This run uses the ASAP7 PDK with modified .lib files. The gates' delay, capacitance and power values were changed, so the results differ from those of the original ASAP7. The other PDK files (.lef, .gds, wire RC) are unchanged.

$ cat src/rtl/slice_scheduler.sv
// slice_scheduler: times revolutions from hall pulses, splits each into NUM_SLICES slices and scans SCAN_RATE rows per slice.
// Optional SLICE_OFFSET_EN adds slice_offset_in, a rotational offset sampled at each slice start.
module slice_scheduler #(
  parameter int SCAN_RATE  = 32,
  parameter int NUM_SLICES = 128,
  parameter int PERIOD_W   = 32,
  parameter int MIN_PERIOD = 1024
) (
  input  logic                          clk_in,
  input  logic                          rst_in,
  input  logic                          hall_in,
  input  logic                          col_ready_in,
`ifdef SLICE_OFFSET_EN
  input  logic [$clog2(NUM_SLICES)-1:0] slice_offset_in,
`endif
  output logic                          col_valid_out,
  output logic [$clog2(SCAN_RATE)-1:0]  column_index1_out,
  output logic [$clog2(SCAN_RATE):0]    column_index2_out,
  output logic [$clog2(NUM_SLICES)-1:0] slice_out,
  output logic                          slice_done_out,
  output logic                          locked_out,
  output logic                          overrun_out,
  output logic [PERIOD_W-1:0]           period_out
);
  localparam int RW = $clog2(SCAN_RATE);
  localparam int SW = $clog2(NUM_SLICES);
  typedef enum logic [1:0] {IDLE, WAIT_SLICE, SCAN} state_t;
  state_t r_state, w_state_nxt;
  logic [PERIOD_W-1:0] r_rev_cnt, r_period, r_timer, w_rev_inc, w_len_raw, w_len;
  logic [RW-1:0] r_row, w_row_nxt;
  logic [SW-1:0] r_slice;
  logic r_seen, r_locked, r_done, r_overrun;
  logic w_accept, w_unlock, w_hall_start, w_term, w_tick, w_start, w_fire, w_last, w_done_nxt, w_ovr_nxt;
  assign w_rev_inc = &r_rev_cnt ? r_rev_cnt : r_rev_cnt + 1'b1;
  assign w_accept = hall_in && (w_rev_inc >= PERIOD_W'(MIN_PERIOD) || (r_state == IDLE && !r_seen));
  // Unlock is judged on the next counter value so locked_out drops as rev_cnt reaches 2*period.
  assign w_unlock = r_locked && !w_accept && (({1'b0, w_rev_inc} >= {r_period, 1'b0}) || &w_rev_inc);
  assign w_hall_start = w_accept && r_seen;
  assign w_len_raw = r_period >> SW;
  assign w_len = (w_len_raw == '0) ? PERIOD_W'(1) : w_len_raw;
  assign w_term = r_timer >= w_len - 1'b1;
  assign w_tick = r_locked && w_term && !(&r_slice);
  assign w_start = w_hall_start || (w_tick && !w_unlock);
  assign w_fire = (r_state == SCAN) && col_ready_in;
  assign w_last = w_fire && (&r_row);
  always_comb begin
    w_state_nxt = r_state;
    w_row_nxt = r_row;
    w_done_nxt = 1'b0;
    w_ovr_nxt = r_overrun;
    if (w_unlock) begin
      w_state_nxt = IDLE;
      w_row_nxt = '0;
    end else if (w_start) begin
      // A final pair accepted on the boundary completes its slice rather than overrunning it.
      w_state_nxt = SCAN;
      w_row_nxt = '0;
      w_done_nxt = w_last;
      w_ovr_nxt = r_overrun || (r_state == SCAN && !w_last);
    end else if (w_last) begin
      w_state_nxt = WAIT_SLICE;
      w_done_nxt = 1'b1;
    end else if (w_fire) begin
      w_row_nxt = r_row + 1'b1;
    end
  end
  always_ff @(posedge clk_in) begin
    if (!rst_in) r_state <= IDLE;
    else r_state <= w_state_nxt;
  end
  always_ff @(posedge clk_in) begin
    if (!rst_in) begin
      r_rev_cnt <= '0;
      r_period <= '0;
      r_seen <= 1'b0;
      r_locked <= 1'b0;
      r_timer <= '0;
      r_slice <= '0;
      r_row <= '0;
      r_done <= 1'b0;
      r_overrun <= 1'b0;
    end else begin
      r_rev_cnt <= w_accept ? '0 : w_rev_inc;
      if (w_accept) r_period <= w_rev_inc;
      r_seen <= !w_unlock && (r_seen || w_accept);
      r_locked <= !w_unlock && (r_locked || w_hall_start);
      r_timer <= (w_hall_start || w_unlock || !r_locked || w_term) ? '0 : r_timer + 1'b1;
      r_slice <= (w_hall_start || w_unlock) ? '0 : w_tick ? r_slice + 1'b1 : r_slice;
      r_row <= w_row_nxt;
      r_done <= w_done_nxt;
      r_overrun <= w_ovr_nxt;
    end
  end
`ifdef SLICE_OFFSET_EN
  logic [SW-1:0] r_slice_out;
  always_ff @(posedge clk_in) begin
    if (!rst_in || w_unlock) r_slice_out <= '0;
    else if (w_start) r_slice_out <= (w_hall_start ? '0 : r_slice + 1'b1) + slice_offset_in;
  end
  assign slice_out = r_slice_out;
`else
  assign slice_out = r_slice;
`endif
  assign col_valid_out = r_state == SCAN;
  assign column_index1_out = col_valid_out ? r_row : '0;
  assign column_index2_out = col_valid_out ? {1'b1, r_row} : '0;
  assign slice_done_out = r_done;
  assign locked_out = r_locked;
  assign overrun_out = r_overrun;
  assign period_out = r_period;
endmodule

$ cat config.mk
export PLATFORM = asap7
export DESIGN_NAME = slice_scheduler
export DESIGN_NICKNAME = d
export VERILOG_FILES = /design/src/rtl/slice_scheduler.sv
export SDC_FILE = /design/constraint.sdc
export NUM_CORES = 1
export LEC_CHECK = 0
export BUFFER_PORTS_ARGS = -buffer_cell BUFx2_ASAP7_75t_R
export CELL_PAD_IN_SITES_DETAIL_PLACEMENT = 1
export CELL_PAD_IN_SITES_GLOBAL_PLACEMENT = 1
export CORE_MARGIN = 0.75
export CORE_UTILIZATION = 31
export CORNER = WC
export CTS_CLUSTER_SIZE = 24
export DETAILED_ROUTE_END_ITERATION = 12
export HOLD_SLACK_MARGIN = 10.0
export PLACE_DENSITY = 0.65
export SLEW_MARGIN = 20
export SYNTH_ARGS = -nofsm -noshare
export SYNTH_HDL_FRONTEND = slang
export SYNTH_SLANG_ARGS = --single-unit
export WC_NLDM_LIB_FILES = /design/modified/asap7sc7p5t_AO_RVT_SS_nldm_211120.lib /design/modified/asap7sc7p5t_INVBUF_RVT_SS_nldm_220122.lib /design/modified/asap7sc7p5t_OA_RVT_SS_nldm_211120.lib /design/modified/asap7sc7p5t_SIMPLE_RVT_SS_nldm_211120.lib /design/modified/asap7sc7p5t_SEQ_RVT_SS_nldm_220123.lib
$ cat constraint.sdc
# times in ps, capacitances in fF
create_clock -name clk_in -period 895 [get_ports clk_in]
set_clock_uncertainty 15 [all_clocks]
set_input_delay 0 -clock clk_in [delete_from_list [all_inputs] [get_ports clk_in]]
set_output_delay 0 -clock clk_in [all_outputs]
set_load 3 [all_outputs]
$ cat asap7_excerpts/config.mk
# Some lines of asap7/config.mk
# The design's config.mk overrides what is set with ?=.
export DONT_USE_CELLS          = *x1p*_ASAP7* *xp*_ASAP7*
export DONT_USE_CELLS          += SDF* ICG*
export IO_PLACER_H             ?= M4
export IO_PLACER_V             ?= M5
export PLACE_DENSITY ?= 0.60
export MIN_ROUTING_LAYER       ?= M2
export MIN_CLK_ROUTING_LAYER   ?= M4
export MAX_ROUTING_LAYER       ?= M7
$ cat asap7_excerpts/tech.lef
# Some lines of asap7/lef/asap7_tech_1x_201209.lef
LAYER M1
  TYPE ROUTING ;
  DIRECTION VERTICAL ;
  PITCH 0.036 ;
  WIDTH 0.018 ;
END M1
LAYER M2
  TYPE ROUTING ;
  DIRECTION HORIZONTAL ;
  WIDTH 0.018 ;
  PITCH 0.045 0.036 ;
END M2
LAYER M3
  TYPE ROUTING ;
  DIRECTION VERTICAL ;
  PITCH 0.036 ;
  WIDTH 0.018 ;
END M3
LAYER M4
  TYPE ROUTING ;
  DIRECTION HORIZONTAL ;
  PITCH 0.048 ;
  WIDTH 0.024 ;
END M4
LAYER M5
  TYPE ROUTING ;
  DIRECTION VERTICAL ;
  PITCH 0.048 ;
  WIDTH 0.024 ;
END M5
LAYER M6
  TYPE ROUTING ;
  DIRECTION HORIZONTAL ;
  PITCH 0.064 ;
  WIDTH 0.032 ;
END M6
LAYER M7
  TYPE ROUTING ;
  DIRECTION VERTICAL ;
  PITCH 0.064 ;
  WIDTH 0.032 ;
  TYPE ROUTING ;
  DIRECTION VERTICAL ;
END M7
# Some lines of asap7/lef/asap7sc7p5t_28_R_1x_220121a.lef
SITE asap7sc7p5t
  CLASS CORE ;
  SIZE 0.054 BY 0.270 ;
END asap7sc7p5t
$ cat asap7_excerpts/setRC.tcl
# Some lines of asap7/setRC.tcl
# Resistance in kohm and capacitance in fF, per um of wire. Final timing uses extracted values instead.
set_layer_rc -layer M2 -resistance 4.62311E-02 -capacitance 1.84542E-01
set_layer_rc -layer M3 -resistance 3.63251E-02 -capacitance 1.53955E-01
set_layer_rc -layer M4 -resistance 2.03083E-02 -capacitance 1.89434E-01
set_layer_rc -layer M5 -resistance 1.93005E-02 -capacitance 1.71593E-01
set_layer_rc -layer M6 -resistance 1.18619E-02 -capacitance 1.76146E-01
set_layer_rc -layer M7 -resistance 1.25311E-02 -capacitance 1.47030E-01
set_wire_rc -signal -resistance 3.23151E-02 -capacitance 1.73323E-01
set_wire_rc -clock -resistance 5.13971E-02 -capacitance 1.44549E-01
$ cat asap7_excerpts/modified/cells.lib
/* Modified .lib (not the original ASAP7 values) */
/* An excerpt, not the whole library; the values are the modified ones that the flow read. Cells:
   for some kinds of gate, the type with the most total area after synthesis (run 1). It also covers
   part of the worst setup path after synthesis (run 1). Delay tables are given for some arcs of
   that path, cut to the rows and columns near its slews and loads. Of an arc's conditions, only
   those that set its delay on the path are kept. The other tables are samples, cut to their first
   index points. Units and nominal conditions, the same in each file, are given once. Everything
   else is left out. */
/* /design/modified/asap7sc7p5t_AO_RVT_SS_nldm_211120.lib (modified) */
library (asap7sc7p5t_AO_RVT_SS_nldm_211120) {
  delay_model : table_lookup;
  capacitive_load_unit (1,ff);
  leakage_power_unit : "1pW";
  time_unit : "1ps";
  voltage_unit : "1V";
  nom_voltage : 0.63;
  lu_table_template (delay_template_7x7_x1) {
    variable_1 : input_net_transition;
    variable_2 : total_output_net_capacitance;
  }
  cell (AO21x1_ASAP7_75t_R) {
    area : 0.08748;
    leakage_power () {
      value : 1356.23;
    }
    pin (Y) {
      direction : output;
      function : "(A1 * A2) + (B)";
      max_capacitance : 46.08;
    }
    pin (A1) {
      direction : input;
      capacitance : 0.370444;
    }
    pin (A2) {
      direction : input;
      capacitance : 0.380341;
    }
    pin (B) {
      direction : input;
      capacitance : 0.380982;
    }
  }
  cell (AO221x1_ASAP7_75t_R) {
    area : 0.1458;
    pin (Y) {
      direction : output;
      function : "(A1 * A2) + (B1 * B2) + (C)";
      max_capacitance : 46.08;
      timing () {
        related_pin : "B1";
        timing_sense : positive_unate;
        timing_type : combinational;
        when : "(A1 * !A2 * B2 * !C)";
        cell_fall (delay_template_7x7_x1) {
          index_1 ("10, 20, 40");
          index_2 ("0.72, 1.44");
          values ( \
            "39.0902, 44.1422", \
            "41.1653, 46.2277", \
            "46.1356, 51.1957" \
          );
        }
      }
    }
    pin (A1) {
      direction : input;
      capacitance : 0.314752;
    }
    pin (A2) {
      direction : input;
      capacitance : 0.291361;
    }
    pin (B1) {
      direction : input;
      capacitance : 0.348232;
    }
    pin (B2) {
      direction : input;
      capacitance : 0.324764;
    }
    pin (C) {
      direction : input;
      capacitance : 0.322484;
    }
  }
}
/* /design/modified/asap7sc7p5t_INVBUF_RVT_SS_nldm_220122.lib (modified) */
library (asap7sc7p5t_INVBUF_RVT_SS_nldm_211120) {
  lu_table_template (delay_template_7x7_x1) {
    variable_1 : input_net_transition;
    variable_2 : total_output_net_capacitance;
  }
  power_lut_template (power_template_7x7_x1) {
    variable_1 : input_transition_time;
    variable_2 : total_output_net_capacitance;
  }
  cell (BUFx2_ASAP7_75t_R) {
    area : 0.0729;
    leakage_power () {
      value : 999.527;
    }
    pin (Y) {
      direction : output;
      function : "A";
      max_capacitance : 92.16;
      timing () {
        related_pin : "A";
        timing_sense : positive_unate;
        timing_type : combinational;
        cell_rise (delay_template_7x7_x1) {
          index_1 ("5, 10, 20");
          index_2 ("2.88, 5.76, 11.52");
          values ( \
            "34.4576, 45.6639, 67.335", \
            "36.6857, 47.7767, 69.5426", \
            "40.7977, 52.0143, 73.6948" \
          );
        }
      }
      internal_power () {
        related_pin : "A";
        rise_power (power_template_7x7_x1) {
          index_1 ("5, 10, 20");
          index_2 ("1.44, 2.88, 5.76");
          values ( \
            "0.134195, 0.140308, 0.145091", \
            "0.13234, 0.138248, 0.143082", \
            "0.128258, 0.133264, 0.138368" \
          );
        }
      }
    }
    pin (A) {
      direction : input;
      capacitance : 0.38494;
    }
  }
  cell (INVx1_ASAP7_75t_R) {
    area : 0.04374;
    leakage_power () {
      value : 565.726;
    }
    pin (Y) {
      direction : output;
      function : "!A";
      max_capacitance : 46.08;
      timing () {
        related_pin : "A";
        timing_sense : negative_unate;
        timing_type : combinational;
        cell_rise (delay_template_7x7_x1) {
          index_1 ("5, 10, 20");
          index_2 ("0.72, 1.44");
          values ( \
            "7.84946, 11.5524", \
            "9.24735, 12.9758", \
            "12.0159, 15.8228" \
          );
        }
      }
    }
    pin (A) {
      direction : input;
      capacitance : 0.497739;
    }
  }
}
/* /design/modified/asap7sc7p5t_OA_RVT_SS_nldm_211120.lib (modified) */
library (asap7sc7p5t_OA_RVT_SS_nldm_211120) {
  lu_table_template (delay_template_7x7_x1) {
    variable_1 : input_net_transition;
    variable_2 : total_output_net_capacitance;
  }
  cell (OA211x2_ASAP7_75t_R) {
    area : 0.11664;
    leakage_power () {
      value : 2222.27;
    }
    pin (Y) {
      direction : output;
      function : "(A1 * B * C) + (A2 * B * C)";
      max_capacitance : 92.16;
    }
    pin (A1) {
      direction : input;
      capacitance : 0.312237;
    }
    pin (A2) {
      direction : input;
      capacitance : 0.332168;
    }
    pin (B) {
      direction : input;
      capacitance : 0.25181;
    }
    pin (C) {
      direction : input;
      capacitance : 0.258858;
    }
  }
  cell (OA221x2_ASAP7_75t_R) {
    area : 0.23328;
    pin (Y) {
      direction : output;
      function : "(A1 * B1 * C) + (A1 * B2 * C) + (A2 * B1 * C) + (A2 * B2 * C)";
      max_capacitance : 92.16;
      timing () {
        related_pin : "B1";
        timing_sense : positive_unate;
        timing_type : combinational;
        when : "(A1 * !A2 * !B2 * C)";
        cell_fall (delay_template_7x7_x1) {
          index_1 ("10, 20");
          index_2 ("1.44, 2.88, 5.76");
          values ( \
            "43.2267, 48.5638, 57.0206", \
            "45.241, 50.5842, 59.0416" \
          );
        }
      }
    }
    pin (A1) {
      direction : input;
      capacitance : 0.554343;
    }
    pin (A2) {
      direction : input;
      capacitance : 0.595262;
    }
    pin (B1) {
      direction : input;
      capacitance : 0.541712;
    }
    pin (B2) {
      direction : input;
      capacitance : 0.58454;
    }
    pin (C) {
      direction : input;
      capacitance : 0.579167;
    }
  }
}
/* /design/modified/asap7sc7p5t_SIMPLE_RVT_SS_nldm_211120.lib (modified) */
library (asap7sc7p5t_SIMPLE_RVT_SS_nldm_211120) {
  lu_table_template (delay_template_7x7_x1) {
    variable_1 : input_net_transition;
    variable_2 : total_output_net_capacitance;
  }
  power_lut_template (power_template_7x7_x1) {
    variable_1 : input_transition_time;
    variable_2 : total_output_net_capacitance;
  }
  cell (AND3x1_ASAP7_75t_R) {
    area : 0.08748;
    leakage_power () {
      value : 1281.63;
    }
    pin (Y) {
      direction : output;
      function : "(A * B * C)";
      max_capacitance : 46.08;
    }
    pin (A) {
      direction : input;
      capacitance : 0.471854;
    }
    pin (B) {
      direction : input;
      capacitance : 0.439574;
    }
    pin (C) {
      direction : input;
      capacitance : 0.438895;
    }
  }
  cell (AND5x1_ASAP7_75t_R) {
    area : 0.11664;
    pin (Y) {
      direction : output;
      function : "(A * B * C * D * E)";
      max_capacitance : 368.64;
      timing () {
        related_pin : "E";
        timing_sense : positive_unate;
        timing_type : combinational;
        cell_rise (delay_template_7x7_x1) {
          index_1 ("10, 20, 40");
          index_2 ("5.76, 11.52");
          values ( \
            "91.0378, 128.049", \
            "92.9632, 129.992", \
            "96.1513, 133.19" \
          );
        }
      }
    }
    pin (A) {
      direction : input;
      capacitance : 0.413681;
    }
    pin (B) {
      direction : input;
      capacitance : 0.372454;
    }
    pin (C) {
      direction : input;
      capacitance : 0.371315;
    }
    pin (D) {
      direction : input;
      capacitance : 0.371068;
    }
    pin (E) {
      direction : input;
      capacitance : 0.403765;
    }
  }
  cell (MAJx2_ASAP7_75t_R) {
    area : 0.13122;
    leakage_power () {
      value : 1910.36;
    }
    pin (Y) {
      direction : output;
      function : "(A * B) + (A * C) + (B * C)";
      max_capacitance : 92.16;
      timing () {
        related_pin : "A";
        timing_sense : positive_unate;
        timing_type : combinational;
        cell_rise (delay_template_7x7_x1) {
          index_1 ("5, 10");
          index_2 ("1.44, 2.88, 5.76");
          values ( \
            "27.5877, 32.7116, 41.5846", \
            "28.9148, 34.0244, 42.9082" \
          );
        }
      }
    }
    pin (A) {
      direction : input;
      capacitance : 0.516968;
    }
    pin (B) {
      direction : input;
      capacitance : 0.972994;
    }
    pin (C) {
      direction : input;
      capacitance : 0.820838;
    }
  }
  cell (NAND2x1_ASAP7_75t_R) {
    area : 0.08748;
    leakage_power () {
      value : 836.318;
    }
    pin (Y) {
      direction : output;
      function : "(!A) + (!B)";
      max_capacitance : 46.08;
      timing () {
        related_pin : "A";
        timing_sense : negative_unate;
        timing_type : combinational;
        cell_rise (delay_template_7x7_x1) {
          index_1 ("20, 40, 80");
          index_2 ("2.88, 5.76");
          values ( \
            "24.1723, 37.1943", \
            "29.4822, 42.247", \
            "39.4263, 52.9813" \
          );
        }
      }
    }
    pin (A) {
      direction : input;
      capacitance : 0.91565;
    }
    pin (B) {
      direction : input;
      capacitance : 0.9152;
    }
  }
  cell (NOR2x1_ASAP7_75t_R) {
    area : 0.08748;
    leakage_power () {
      value : 1379.58;
    }
    pin (Y) {
      direction : output;
      function : "(!A * !B)";
      max_capacitance : 46.08;
      timing () {
        related_pin : "A";
        timing_sense : negative_unate;
        timing_type : combinational;
        cell_rise (delay_template_7x7_x1) {
          index_1 ("5, 10, 20");
          index_2 ("0.72, 1.44");
          values ( \
            "15.3392, 20.4543", \
            "17.1345, 22.2875", \
            "20.2424, 25.434" \
          );
        }
      }
    }
    pin (A) {
      direction : input;
      capacitance : 0.82738;
    }
    pin (B) {
      direction : input;
      capacitance : 0.840976;
    }
  }
  cell (OR3x1_ASAP7_75t_R) {
    area : 0.08748;
    leakage_power () {
      value : 684.992;
    }
    pin (Y) {
      direction : output;
      function : "(A) + (B) + (C)";
      max_capacitance : 46.08;
      timing () {
        related_pin : "A";
        timing_sense : positive_unate;
        timing_type : combinational;
        cell_rise (delay_template_7x7_x1) {
          index_1 ("5, 10, 20");
          index_2 ("0.72, 1.44");
          values ( \
            "15.7857, 19.7847", \
            "17.2167, 21.2355", \
            "20.0706, 24.0681" \
          );
        }
      }
    }
    pin (A) {
      direction : input;
      capacitance : 0.384425;
    }
    pin (B) {
      direction : input;
      capacitance : 0.357632;
    }
    pin (C) {
      direction : input;
      capacitance : 0.357997;
    }
  }
  cell (TIELOx1_ASAP7_75t_R) {
    area : 0.04374;
    leakage_power () {
      value : 1.14404;
    }
    pin (L) {
      direction : output;
      function : "0";
    }
  }
  cell (XNOR2x2_ASAP7_75t_R) {
    area : 0.16038;
    leakage_power () {
      value : 2131.97;
    }
    pin (Y) {
      direction : output;
      function : "(A * B) + (!A * !B)";
      max_capacitance : 92.16;
      timing () {
        related_pin : "B";
        timing_sense : negative_unate;
        timing_type : combinational;
        when : "!A";
        cell_fall (delay_template_7x7_x1) {
          index_1 ("20, 40, 80");
          index_2 ("1.44, 2.88");
          values ( \
            "55.9515, 61.5495", \
            "61.3654, 66.9726", \
            "69.093, 74.6678" \
          );
        }
      }
      internal_power () {
        related_pin : "B";
        when : "!A";
        rise_power (power_template_7x7_x1) {
          index_1 ("5, 10");
          index_2 ("1.44, 2.88, 5.76");
          values ( \
            "0.394724, 0.400355, 0.405807", \
            "0.391112, 0.396625, 0.402097" \
          );
        }
      }
    }
    pin (A) {
      direction : input;
      capacitance : 0.80295;
    }
    pin (B) {
      direction : input;
      capacitance : 0.764324;
    }
  }
}
/* /design/modified/asap7sc7p5t_SEQ_RVT_SS_nldm_220123.lib (modified) */
library (asap7sc7p5t_SEQ_RVT_SS_nldm_220123) {
  lu_table_template (delay_template_7x7) {
    variable_1 : input_net_transition;
    variable_2 : total_output_net_capacitance;
  }
  power_lut_template (passive_power_template_7x1) {
    variable_1 : input_transition_time;
  }
  cell (DFFHQNx1_ASAP7_75t_R) {
    area : 0.2916;
    leakage_power () {
      value : 3368.62;
    }
    pin (QN) {
      direction : output;
      function : "IQN";
      max_capacitance : 46.08;
      timing () {
        related_pin : "CLK";
        timing_sense : non_unate;
        timing_type : rising_edge;
        cell_rise (delay_template_7x7) {
          index_1 ("5, 10");
          index_2 ("0.72, 1.44");
          values ( \
            "52.3591, 58.1664", \
            "53.7324, 59.5357" \
          );
        }
      }
    }
    pin (CLK) {
      direction : input;
      capacitance : 0.433239;
      internal_power () {
        when : "(!D * !QN)";
        fall_power (passive_power_template_7x1) {
          index_1 ("5, 10");
          values ( \
            "0.473867, 0.471659" \
          );
        }
      }
    }
    pin (D) {
      direction : input;
      capacitance : 0.508984;
    }
    ff (IQN,IQNN) {
      clocked_on : "CLK";
      next_state : "!D";
    }
  }
}
The following results are with the modified .lib, not the original.
======== Use of the excerpt's cells after synthesis (run 1) ========
cells by type
  cell                           count  area (µm²)
  DFFHQNx1                       114    33.242
  BUFx2                          102    7.436
  XNOR2x2                        45     7.217
  AND3x1                         72     6.299
  NAND2x1                        71     6.211
  OA211x2                        52     6.065
  OR3x1                          44     3.849
  INVx1                          76     3.324
  AO21x1                         35     3.062
  NOR2x1                         30     2.624
  AND5x1                         13     1.516
  AO221x1                        7      1.021
  MAJx2                          4      0.525
  OA221x2                        2      0.467
  TIELOx1                        1      0.044
  types not in the excerpt (28)  299    35.896
  total                          967    118.798

======== Cell delays on the worst setup path before layout (run 1) ========
No wires, ideal clock.
start of the path
  path kind ............................... reg-to-reg
  clock arrival at the launching flip-flop .. 0.0 ps
arcs
  cell      timing arc  edges       input transition (ps)  load capacitance (fF)  cell delay (ps)
  DFFHQNx1  CLK->QN     rise->rise  0.0                    0.38                   48.3
  BUFx2     A->Y        rise->rise  17.4                   5.40                   49.5
  AND4x1    B->Y        rise->rise  50.8                   0.38                   47.6
  BUFx2     A->Y        rise->rise  18.6                   5.55                   50.6
  AND2x2    B->Y        rise->rise  52.0                   1.86                   42.7
  OA21x2    B->Y        rise->rise  22.0                   0.45                   27.9
  BUFx3     A->Y        rise->rise  11.2                   4.97                   37.6
  AND5x1    E->Y        rise->rise  34.5                   0.76                   63.2
  XNOR2x2   B->Y        rise->fall  25.9                   1.14                   56.4
  OA221x2   B1->Y       fall->fall  17.5                   0.62                   41.7
  OA211x2   B->Y        fall->fall  15.3                   0.32                   45.1
  AO221x1   C->Y        fall->fall  16.5                   0.94                   45.0
  AO221x1   B1->Y       fall->fall  19.7                   0.45                   39.2
  BUFx3     A->Y        fall->fall  15.2                   6.20                   44.2
  NAND2x1   A->Y        fall->rise  32.3                   3.44                   29.9
  OA211x2   B->Y        rise->rise  44.7                   0.45                   39.3
  BUFx3     A->Y        rise->rise  14.0                   0.51                   26.1
end of the path
  arrival ................................. 734.3 ps
  required time ........................... 859.0 ps
  setup slack ............................. 124.7 ps

The following results are with the modified .lib, not the original.
==> results.sh, run 1 <==
export IMPL_cts_buffers=17
export IMPL_io_pins=58
export IMPL_worstMarginPinSlew_ps=175.7
export IMPL_drc_errors=0
export IMPL_hold_viol_final=0
export IMPL_yosys_most_used_dff="DFFHQNx1"
export IMPL_synth_async_reset_ratio_pct=0
export IMPL_tns_ps=0
export IMPL_syn_inst=967
export IMPL_finalSetupViolCount=0
export IMPL_leakage_nw=1357
export IMPL_crit_top_cell="AND4x1"
export IMPL_path_class="reg2reg"
export IMPL_slew_violations=0
export IMPL_die_w_um=21.08
export IMPL_drtAntennaViolNets=0
export IMPL_hold_ws_ps=18.28
export IMPL_cpPeakStageDelay_ps=98
export IMPL_place_congestion=0.5607
export IMPL_cp_data_required_time_ps=1006
export IMPL_area_growth_pct=7.720
export IMPL_fin_crit_ps=810.0
export IMPL_die_area_um2=444.2
export IMPL_clk_path_buf_depth=2
export IMPL_power_density_nw_per_um2=3089
export IMPL_synth_area_per_cell_um2=0.1229
export IMPL_port_buffers=57
export IMPL_synth_top_cell_area_share_pct=27.98
export IMPL_path_delay_family="simple AND/OR/NAND/NOR gates"
export IMPL_yosysTopAreaCell="DFFHQNx1"
export IMPL_clkLatencyLatePin_ps=135
export IMPL_endpoint_kind="flop"
export IMPL_root_buffer="BUFx4"
export IMPL_post_route_period_util_pct=90.50
export IMPL_crit_path_max_fanout=38
export IMPL_yosysUniqueCellTypes=43
export IMPL_vias=8575
export IMPL_cp_arrival_ps=921
export IMPL_vdd_drop_max_v=0.001139
export IMPL_cts_hold_buffers=14
export IMPL_cp_num_buf_inv=0
export IMPL_overflow=0
export IMPL_cts_resized=0
export IMPL_path_clk_slew_ps=27
export IMPL_final_cell_count_no_fill=1109
export IMPL_rsz0062_at_grt="false"
export IMPL_row_count=72
export IMPL_fmax_mhz=1235
export IMPL_fillCellCount=2157
export IMPL_h_tree_depth=4
export IMPL_yosys_cell_count_top_type="DFFHQNx1"
export IMPL_start_util_pct=31.26
export IMPL_synth_area_um2=118.8
export IMPL_viasPerCell=7.732
export IMPL_yosys_top_cells_count="DFFHQNx1, BUFx2, INVx1, AND3x1, NAND2x1"
export IMPL_cp_start_kind="flop"
export IMPL_outcome="completed"
export IMPL_dr_pass1_iters=4
export IMPL_grt_max_degree=93
export IMPL_chipHeight_um=21.08
export IMPL_cts_tree="built"
export IMPL_grt_usage_pct=7.506
export IMPL_yosys_register_bits=114
export IMPL_yosysWarnings=1
export IMPL_total_power_uw=395.3
export IMPL_clock_sinks=114
export IMPL_hold_path_class="in2reg"
export IMPL_synthTopCellsByArea="DFFHQNx1, BUFx2, XNOR2x2, AND3x1, NAND2x1"
export IMPL_cp_slowest_cell="AND4x1"
export IMPL_cts_setup_buffers=0
export IMPL_ys_seq_area_share_pct=27.98
export IMPL_grt_pass1_vias=7918
export IMPL_maxCapViolations=0
export IMPL_fin_util_pct=33.67
export IMPL_routedWlPerCell_um=2.443
export IMPL_post_place_cells=1060
export IMPL_drtIter0Drc=195
export IMPL_hpwl_um=2050
export IMPL_routed_wl_um=2709
export IMPL_diodes=0
export IMPL_final_layout_size_suffix_gt1_share_pct=35.75
export IMPL_slew_headroom_pct=45.09
export IMPL_core_um2=380.0
export IMPL_crit_path_cell_trace="OR5x1 -> NOR2x1 -> AND4x1 -> OA21x2 -> AND4x1 -> AND4x1 -> AND5x1 -> AO221x1 -> NAND3x1 -> OA211x2 -> OA211x2"
export IMPL_grt_pass1_wl_um=4182
export IMPL_fin_nets=956
## layout make-up
| type | count | area [um^2] | share of cell area [%] |
|---|---|---|---|
| repair buffers | 79 | 6.619 | 5.173 |
| tie cells | 7 | 0.3062 | 0.2393 |
| flip-flops and latches | 114 | 33.24 | 25.98 |
| well taps | 144 | 4.199 | 3.281 |
| clock inverters | 10 | 1.925 | 1.504 |
| multi-input cells | 657 | 73.03 | 57.07 |
| clock buffers | 22 | 5.322 | 4.159 |
| inverters | 76 | 3.324 | 2.598 |
## final timing paths
| kind | from | endpoint | slack, ps | cells after the start |
|---|---|---|---|---|
| min reg2reg | period_out[0]$_SDFFE_PN0P_ | period_out[0]$_SDFFE_PN0P_ | 65 | 2 |
| min | col_ready_in | r_row[0]$_SDFFE_PP0P_ | 18 | 8 |
| max reg2reg | r_rev_cnt[2]$_SDFF_PP0_ | slice_out[2]$_SDFFE_PP0P_ | 85 | 11 |
| max | r_rev_cnt[2]$_SDFF_PP0_ | slice_out[2]$_SDFFE_PP0P_ | 85 | 11 |
## placed cells by master, fill, tap and decap left out, drive strengths merged, types with 24 or more instances in the layout
master / n
XNOR2: 45
DFFHQN: 114
INV: 82
NOR2: 30
AND4: 51
AND2: 36
BUF: 101
OR2: 24
NAND2: 72
OA211: 52
AO21: 35
AND3: 72
OR3: 44
## worst min-delay path: stages
cell	delay, ps
BUFx2	26
BUFx2	31
BUFx2	31
BUFx2	33
INVx1	10
OR3x1	21
NAND2x1	9
AND4x2	25
## report_power, final
group	internal [mW]	switching, mW	total [mW]
clock network	0.106	0.0557	0.162
logic	0.0517	0.0406	0.0933
registers	0.132	0.00819	0.140
total	0.289	0.105	0.395
## cells by family after synthesis
group / Yosys count / synth area share (%)
XOR/XNOR: 60 / 8.100
other: 1 / 0.03682
AND/OR/NAND/NOR: 387 / 30.99
AO/OA/AOI/OAI: 206 / 21.94
flip-flops: 114 / 27.98
adder cells (fa/ha/maj): 4 / 0.4418
buffers and inverters: 195 / 10.51
## flip-flops by register name, indices dropped and copies added (netlist names)
name and cells:
locked_out 1, overrun_out 1, period_out 32, r_rev_cnt 32, r_row 5, r_seen 1
r_state 2, r_timer 32, slice_done_out 1, slice_out 7
## stage by stage
step / area (um^2) / setup slack, ps
5_1_grt: 128.0 / 55.67
2_1_floorplan: 119.1 / 124.7
6_report: 128.0 / 84.99
3_5_place_dp: 119.0 / 90.48
3_3_place_gp: 119.0 / 97.10
4_1_cts: 127.3 / 83.71
## per-layer routing
metal	GRT usage [%]	up-vias	wire length, um
M1	-	3378	-
M2	17.97	4823	1184
M3	15.08	315	1332
M4	1.714	59	146
M5	1.615	0	47
M6	0	0	0
M7	0	-	0
Power figures use the tool's default switching activity.
==> inputs of run 2 (changes only) <==
--- a/config.mk
+++ b/config.mk
@@ -5,7 +5,9 @@
 export SDC_FILE = /design/constraint.sdc
 export NUM_CORES = 1
 export LEC_CHECK = 0
+export ABC_AREA = 1
 export BUFFER_PORTS_ARGS = -buffer_cell BUFx2_ASAP7_75t_R
+export CAP_MARGIN = 20
 export CELL_PAD_IN_SITES_DETAIL_PLACEMENT = 1
 export CELL_PAD_IN_SITES_GLOBAL_PLACEMENT = 1
 export CORE_MARGIN = 0.75
@@ -14,7 +16,7 @@
 export CTS_CLUSTER_SIZE = 24
 export DETAILED_ROUTE_END_ITERATION = 12
 export HOLD_SLACK_MARGIN = 10.0
-export PLACE_DENSITY = 0.65
+export PLACE_DENSITY = 0.66
 export SLEW_MARGIN = 20
 export SYNTH_ARGS = -nofsm -noshare
 export SYNTH_HDL_FRONTEND = slang
The following results are with the modified .lib, not the original.
==> results.sh, run 2 <==
export IMPL_hold_path_class="in2reg"
export IMPL_routed_wl_um=2908
export IMPL_post_place_cells=1403
export IMPL_worstMarginPinSlew_ps=212.0
export IMPL_synth_area_um2=139.4
export IMPL_vdd_drop_max_v=0.0009653
export IMPL_path_class="reg2reg"
export IMPL_start_util_pct=31.26
export IMPL_cp_start_kind="flop"
export IMPL_final_common_cell="NAND2x1"
export IMPL_yosys_register_bits=114
export IMPL_total_power_uw=421.6
export IMPL_grt_usage_pct=7.064
export IMPL_slew_headroom_pct=33.75
export IMPL_path_clk_slew_ps=29
export IMPL_core_um2=445.8
export IMPL_highest_layer="M5"
export IMPL_grt_pass1_wl_um=4611
export IMPL_dp_slack_ps=134.7
export IMPL_yosysWarnings=1
export IMPL_mostFrequentLayoutCells="NAND2x1, INVx1, DFFHQNx1"
export IMPL_ys_seq_area_share_pct=23.85
export IMPL_dr_wl_m4_um=138
export IMPL_slew_violations=0
export IMPL_overflow=0
export IMPL_crit_path_end="r_rev_cnt[31]$_SDFF_PP0_"
export IMPL_worst_slack_ps=128.2
export IMPL_routedWlPerCell_um=2.008
export IMPL_worstReg2RegEnd="r_rev_cnt[31]$_SDFF_PP0_"
export IMPL_chipHeight_um=22.70
export IMPL_grt_max_degree=38
export IMPL_synth_async_reset_ratio_pct=0
export IMPL_yosys_most_used_dff="DFFHQNx1"
export IMPL_clkLatencyLatePin_ps=138
export IMPL_rsz0062_at_grt="false"
export IMPL_m3_length_um=1452
export IMPL_cts_tree="built"
export IMPL_h_tree_depth=4
export IMPL_outcome="completed"
export IMPL_diodes=0
export IMPL_tns_ps=0
export IMPL_final_cell_count_no_fill=1448
export IMPL_io_pins=58
export IMPL_wl_m2_um=1284
export IMPL_final_area_um2=149.3
export IMPL_viasPerCell=6.434
export IMPL_clock_sinks=114
export IMPL_dr_pass1_iters=4
export IMPL_clk_path_buf_depth=2
export IMPL_place_congestion=0.5416
export IMPL_cts_buffers=17
export IMPL_hold_viol_final=0
export IMPL_fin_nets=1283
export IMPL_maxCapViolations=0
export IMPL_fin_crit_ps=766.8
export IMPL_leakage_nw=1492
export IMPL_root_buffer="BUFx4"
export IMPL_reg2reg_depth=19
export IMPL_drtAntennaViolNets=0
export IMPL_power_density_nw_per_um2=2825
export IMPL_cts_resized=0
export IMPL_synth_top_cell_area_share_pct=23.85
export IMPL_yosys_top_cells_count="NAND2x1, INVx1, DFFHQNx1, OAI21x1, NAND3x1"
export IMPL_yosys_cell_count_top_type="NAND2x1"
export IMPL_cp_arrival_ps=868
export IMPL_cp_data_required_time_ps=996
export IMPL_yosysTopAreaCell="DFFHQNx1"
export IMPL_hpwl_um=2310
export IMPL_fmax_mhz=1304
export IMPL_syn_inst=1260
export IMPL_endpoint_kind="flop"
export IMPL_reg2reg_slack_ps=128
export IMPL_synthTopCellsByArea="DFFHQNx1, NAND2x1, INVx1, NAND3x1, OAI21x1"
export IMPL_finalSetupViolCount=0
export IMPL_area_growth_pct=7.103
export IMPL_die_w_um=22.70
export IMPL_placed_area_um2=140.9
export IMPL_drtIter0Drc=91
export IMPL_port_buffers=57
export IMPL_grt_pass1_vias=9106
export IMPL_yosysUniqueCellTypes=37
export IMPL_vias=9317
export IMPL_final_layout_size_suffix_gt1_share_pct=19.89
export IMPL_drc_errors=0
export IMPL_die_area_um2=515.4
export IMPL_reg2reg_from="r_rev_cnt[5]$_SDFF_PP0_"
export IMPL_cp_startpoint="r_rev_cnt[5]$_SDFF_PP0_"
export IMPL_fillCellCount=2673
export IMPL_crit_path_max_fanout=37
export IMPL_synth_area_per_cell_um2=0.1106
export IMPL_post_route_period_util_pct=85.68
export IMPL_row_count=78
-- run 2: worst min-delay path by stage --
stage                                          start                          end  slack [ps]  depth (start not counted)
after floorplan                               rst_in        r_timer[1]$_SDFF_PP0_           4                          2
after global placement    period_out[6]$_SDFFE_PN0P_   period_out[6]$_SDFFE_PN0P_          42                          1
after detailed placement  period_out[6]$_SDFFE_PN0P_   period_out[6]$_SDFFE_PN0P_          43                          1
after CTS                                     rst_in  period_out[19]$_SDFFE_PN0P_          14                          5
after global routing                          rst_in  period_out[27]$_SDFFE_PN0P_          13                          6
final                                         rst_in  period_out[27]$_SDFFE_PN0P_          18                          6
-- run 2: power by group --
part / switching, mW / internal [mW] / leakage [nW]
Combinational: 0.0600 / 0.0453 / 1090
Clock: 0.0572 / 0.119 / 82.7
Sequential: 0.00679 / 0.132 / 319
-- run 2: worst max-delay path: stages, from the launching register on --
cell	delay, ps
DFFHQNx1	75
NOR2x1	38
NAND2x1	26
NOR2x2	35
NAND2x2	38
INVx2	30
NAND2x2	22
NOR2x1	29
NAND2x1	21
NAND2x1	15
NAND2x2	16
INVx1	17
OR3x1	38
NOR3x1	26
NAND3x1	19
NAND2x2	64
AND2x2	104
BUFx6f	77
NAND2x1	14
INVx1	11
-- run 2: layout make-up --
| type | count | area (um^2) | area share [%] |
|---|---|---|---|
| sequential | 114 | 33.24 | 22.27 |
| multi-input combinational | 784 | 85.29 | 57.15 |
| timing repair buffer | 75 | 5.832 | 3.907 |
| inverter | 280 | 12.61 | 8.450 |
| clock inverter | 9 | 1.429 | 0.9573 |
| clock buffer | 23 | 5.992 | 4.015 |
| tap | 156 | 4.549 | 3.048 |
| tie | 7 | 0.3062 | 0.2051 |
-- run 2: what timing repair did --
action	in CTS	in global routing
endpoints found under the hold margin	89	0
setup buffers	0	0
hold buffers	13	0
-- run 2: logic make-up after synthesis --
family,share of synthesized area (%)
and+or+nand+nor,37.93
buffers and inverters,14.91
AOI/OAI and AO/OA,20.43
DFF,23.85
xor gates and xnor gates,2.657
adders and majority gates,0.1883
other,0.03139
-- run 2: metrics by stage --
| stage | utilization, % | hold slack, ps |
|---|---|---|
| 3_3_place_gp | 31.60 | 42.26 |
| 3_5_place_dp | 31.60 | 42.55 |
| 5_1_grt | 33.48 | 12.90 |
| 2_1_floorplan | - | 3.680 |
| 4_1_cts | 33.48 | 14.18 |
| 6_report | 33.48 | 17.54 |
-- run 2: layer usage --
| layer | vias to the layer above | global-route usage (%) |
|---|---|---|
| M7 | - | 0 |
| M6 | 0 | 0 |
| M5 | 0 | 1.235 |
| M4 | 39 | 1.799 |
| M3 | 237 | 14.51 |
| M2 | 5182 | 16.71 |
| M1 | 3859 | - |
==> inputs of run 3 (changes only) <==
--- a/config.mk
+++ b/config.mk
@@ -7,7 +7,7 @@
 export LEC_CHECK = 0
 export ABC_AREA = 1
 export BUFFER_PORTS_ARGS = -buffer_cell BUFx2_ASAP7_75t_R
-export CAP_MARGIN = 20
+export CAP_MARGIN = 5
 export CELL_PAD_IN_SITES_DETAIL_PLACEMENT = 1
 export CELL_PAD_IN_SITES_GLOBAL_PLACEMENT = 1
 export CORE_MARGIN = 0.75
==> constraint.sdc (replaced) <==
# times in ps, capacitances in fF
create_clock -name clk_in -period 895 [get_ports clk_in]
set_clock_uncertainty 15 [all_clocks]
set_input_delay 223.75 -clock clk_in [delete_from_list [all_inputs] [get_ports clk_in]]
set_output_delay 223.75 -clock clk_in [all_outputs]
set_load 3 [all_outputs]
The following results are with the modified .lib, not the original.
==> results.sh, run 3 (synthesized netlist as in run 2, its figures left out) <==
export IMPL_worstMarginPinSlew_ps=211.0
export IMPL_cts_buffers=17
export IMPL_leakage_nw=1482
export IMPL_m3_length_um=1443
export IMPL_viasPerCell=6.454
export IMPL_drtIter0Drc=106
export IMPL_hold_ws_ps=42.59
export IMPL_grt_pass1_vias=9045
export IMPL_routedWlPerCell_um=2.020
export IMPL_endpoint_kind="flop"
export IMPL_path_clk_slew_ps=26
export IMPL_vias=9261
export IMPL_row_count=78
export IMPL_grt_usage_pct=7.036
export IMPL_cts_setup_buffers=0
export IMPL_final_common_cell="NAND2x1"
export IMPL_area_growth_pct=6.424
export IMPL_cts_resized=0
export IMPL_root_buffer="BUFx4"
export IMPL_cp_start_kind="flop"
export IMPL_hold_path_class="reg2reg"
export IMPL_hpwl_um=2310
export IMPL_h_tree_depth=4
export IMPL_post_route_period_util_pct=85.44
export IMPL_clock_sinks=114
export IMPL_grt_pass1_wl_um=4586
export IMPL_crit_path_max_fanout=37
export IMPL_chipHeight_um=22.70
export IMPL_grt_max_degree=38
export IMPL_cp_arrival_ps=866
export IMPL_mostFrequentLayoutCells="NAND2x1, INVx1, DFFHQNx1"
export IMPL_fin_crit_ps=764.7
export IMPL_outcome="completed"
export IMPL_dr_wl_m4_um=144
export IMPL_io_pins=58
export IMPL_die_w_um=22.70
export IMPL_dr_pass1_iters=3
export IMPL_power_density_nw_per_um2=2839
export IMPL_maxCapViolations=0
export IMPL_rsz0062_at_grt="false"
export IMPL_slew_violations=0
export IMPL_cp_data_required_time_ps=996
export IMPL_drtAntennaViolNets=0
export IMPL_clkLatencyLatePin_ps=138
export IMPL_drc_errors=0
export IMPL_routed_wl_um=2898
export IMPL_tns_ps=0
export IMPL_path_class="reg2reg"
export IMPL_hold_viol_final=0
export IMPL_vdd_drop_max_v=0.0009689
export IMPL_cts_hold_buffers=0
export IMPL_slew_headroom_pct=34.06
export IMPL_port_buffers=57
export IMPL_place_congestion=0.5416
export IMPL_start_util_pct=31.26
export IMPL_finalSetupViolCount=0
export IMPL_cts_tree="built"
export IMPL_diodes=0
export IMPL_final_layout_size_suffix_gt1_share_pct=19.08
export IMPL_clk_path_buf_depth=2
export IMPL_core_um2=445.8
export IMPL_die_area_um2=515.4
export IMPL_fmax_mhz=1308
export IMPL_wl_m2_um=1277
export IMPL_fin_nets=1270
export IMPL_overflow=0
## run 3: changes by cell type in the layout (fill, tap and decap cells not counted)
cell,previous run,this run
BUFx2,70,57
## run 3: final timing paths
path	from	to	slack (ps)	cells after the start
setup / recovery	r_rev_cnt[5]$_SDFF_PP0_	r_rev_cnt[31]$_SDFF_PP0_	130	19
hold / removal	period_out[6]$_SDFFE_PN0P_	period_out[6]$_SDFFE_PN0P_	43	1
setup reg to reg	r_rev_cnt[5]$_SDFF_PP0_	r_rev_cnt[31]$_SDFF_PP0_	130	19
hold reg to reg	period_out[6]$_SDFFE_PN0P_	period_out[6]$_SDFFE_PN0P_	43	1
## run 3: through the flow
stage | std cells | utilization [%] | worst slack (ps) | total power [mW] | instance area, um^2
after global routing | 1435 | 33.27 | 79.94 | 0.4348 | 148.3
after floorplan | 1266 | - | 304.2 | 0.2432 | 139.6
after detailed placement | 1403 | 31.60 | 134.7 | 0.2501 | 140.9
final | 1435 | 33.27 | 130.3 | 0.4210 | 148.3
after CTS | 1435 | 33.27 | 126.2 | 0.4243 | 148.3
after global placement | 1403 | 31.60 | 147.8 | 0.2494 | 140.9
## run 3: critical path, cell delays in order, from the launching register on
cell and delay [ps]:
DFFHQNx1 75, NOR2x1 38, NAND2x1 26, NOR2x2 34
NAND2x2 38, INVx2 30, NAND2x2 22, NOR2x1 29
NAND2x1 21, NAND2x1 15, NAND2x2 16, INVx1 17
OR3x1 38, NOR3x1 26, NAND3x1 19, NAND2x2 63
AND2x2 103, BUFx6f 76, NAND2x1 14, INVx1 11
## run 3: power by group
part | switching, mW | internal [mW] | total [mW]
combinational | 0.0599 | 0.0449 | 0.106
sequential | 0.00680 | 0.132 | 0.139
clock | 0.0572 | 0.119 | 0.176
## run 3: area by class of cell
cell class	count	area, um^2
clock buffers	23	5.992
repair buffers	62	4.884
multi-input cells	784	85.29
clock inverters	9	1.429
tie cells	7	0.3062
fillers	2661	297.5
flip-flops and latches	114	33.24
inverters	280	12.61
well taps	156	4.549
## run 3: layer usage
metal	vias to the layer above	share of wire (%)	track usage (%)
M7	-	0	0
M6	0	0	0
M5	0	1.1	1.235
M4	35	5.0	1.868
M3	231	50	14.40
M2	5162	44	16.63
M1	3833	-	-
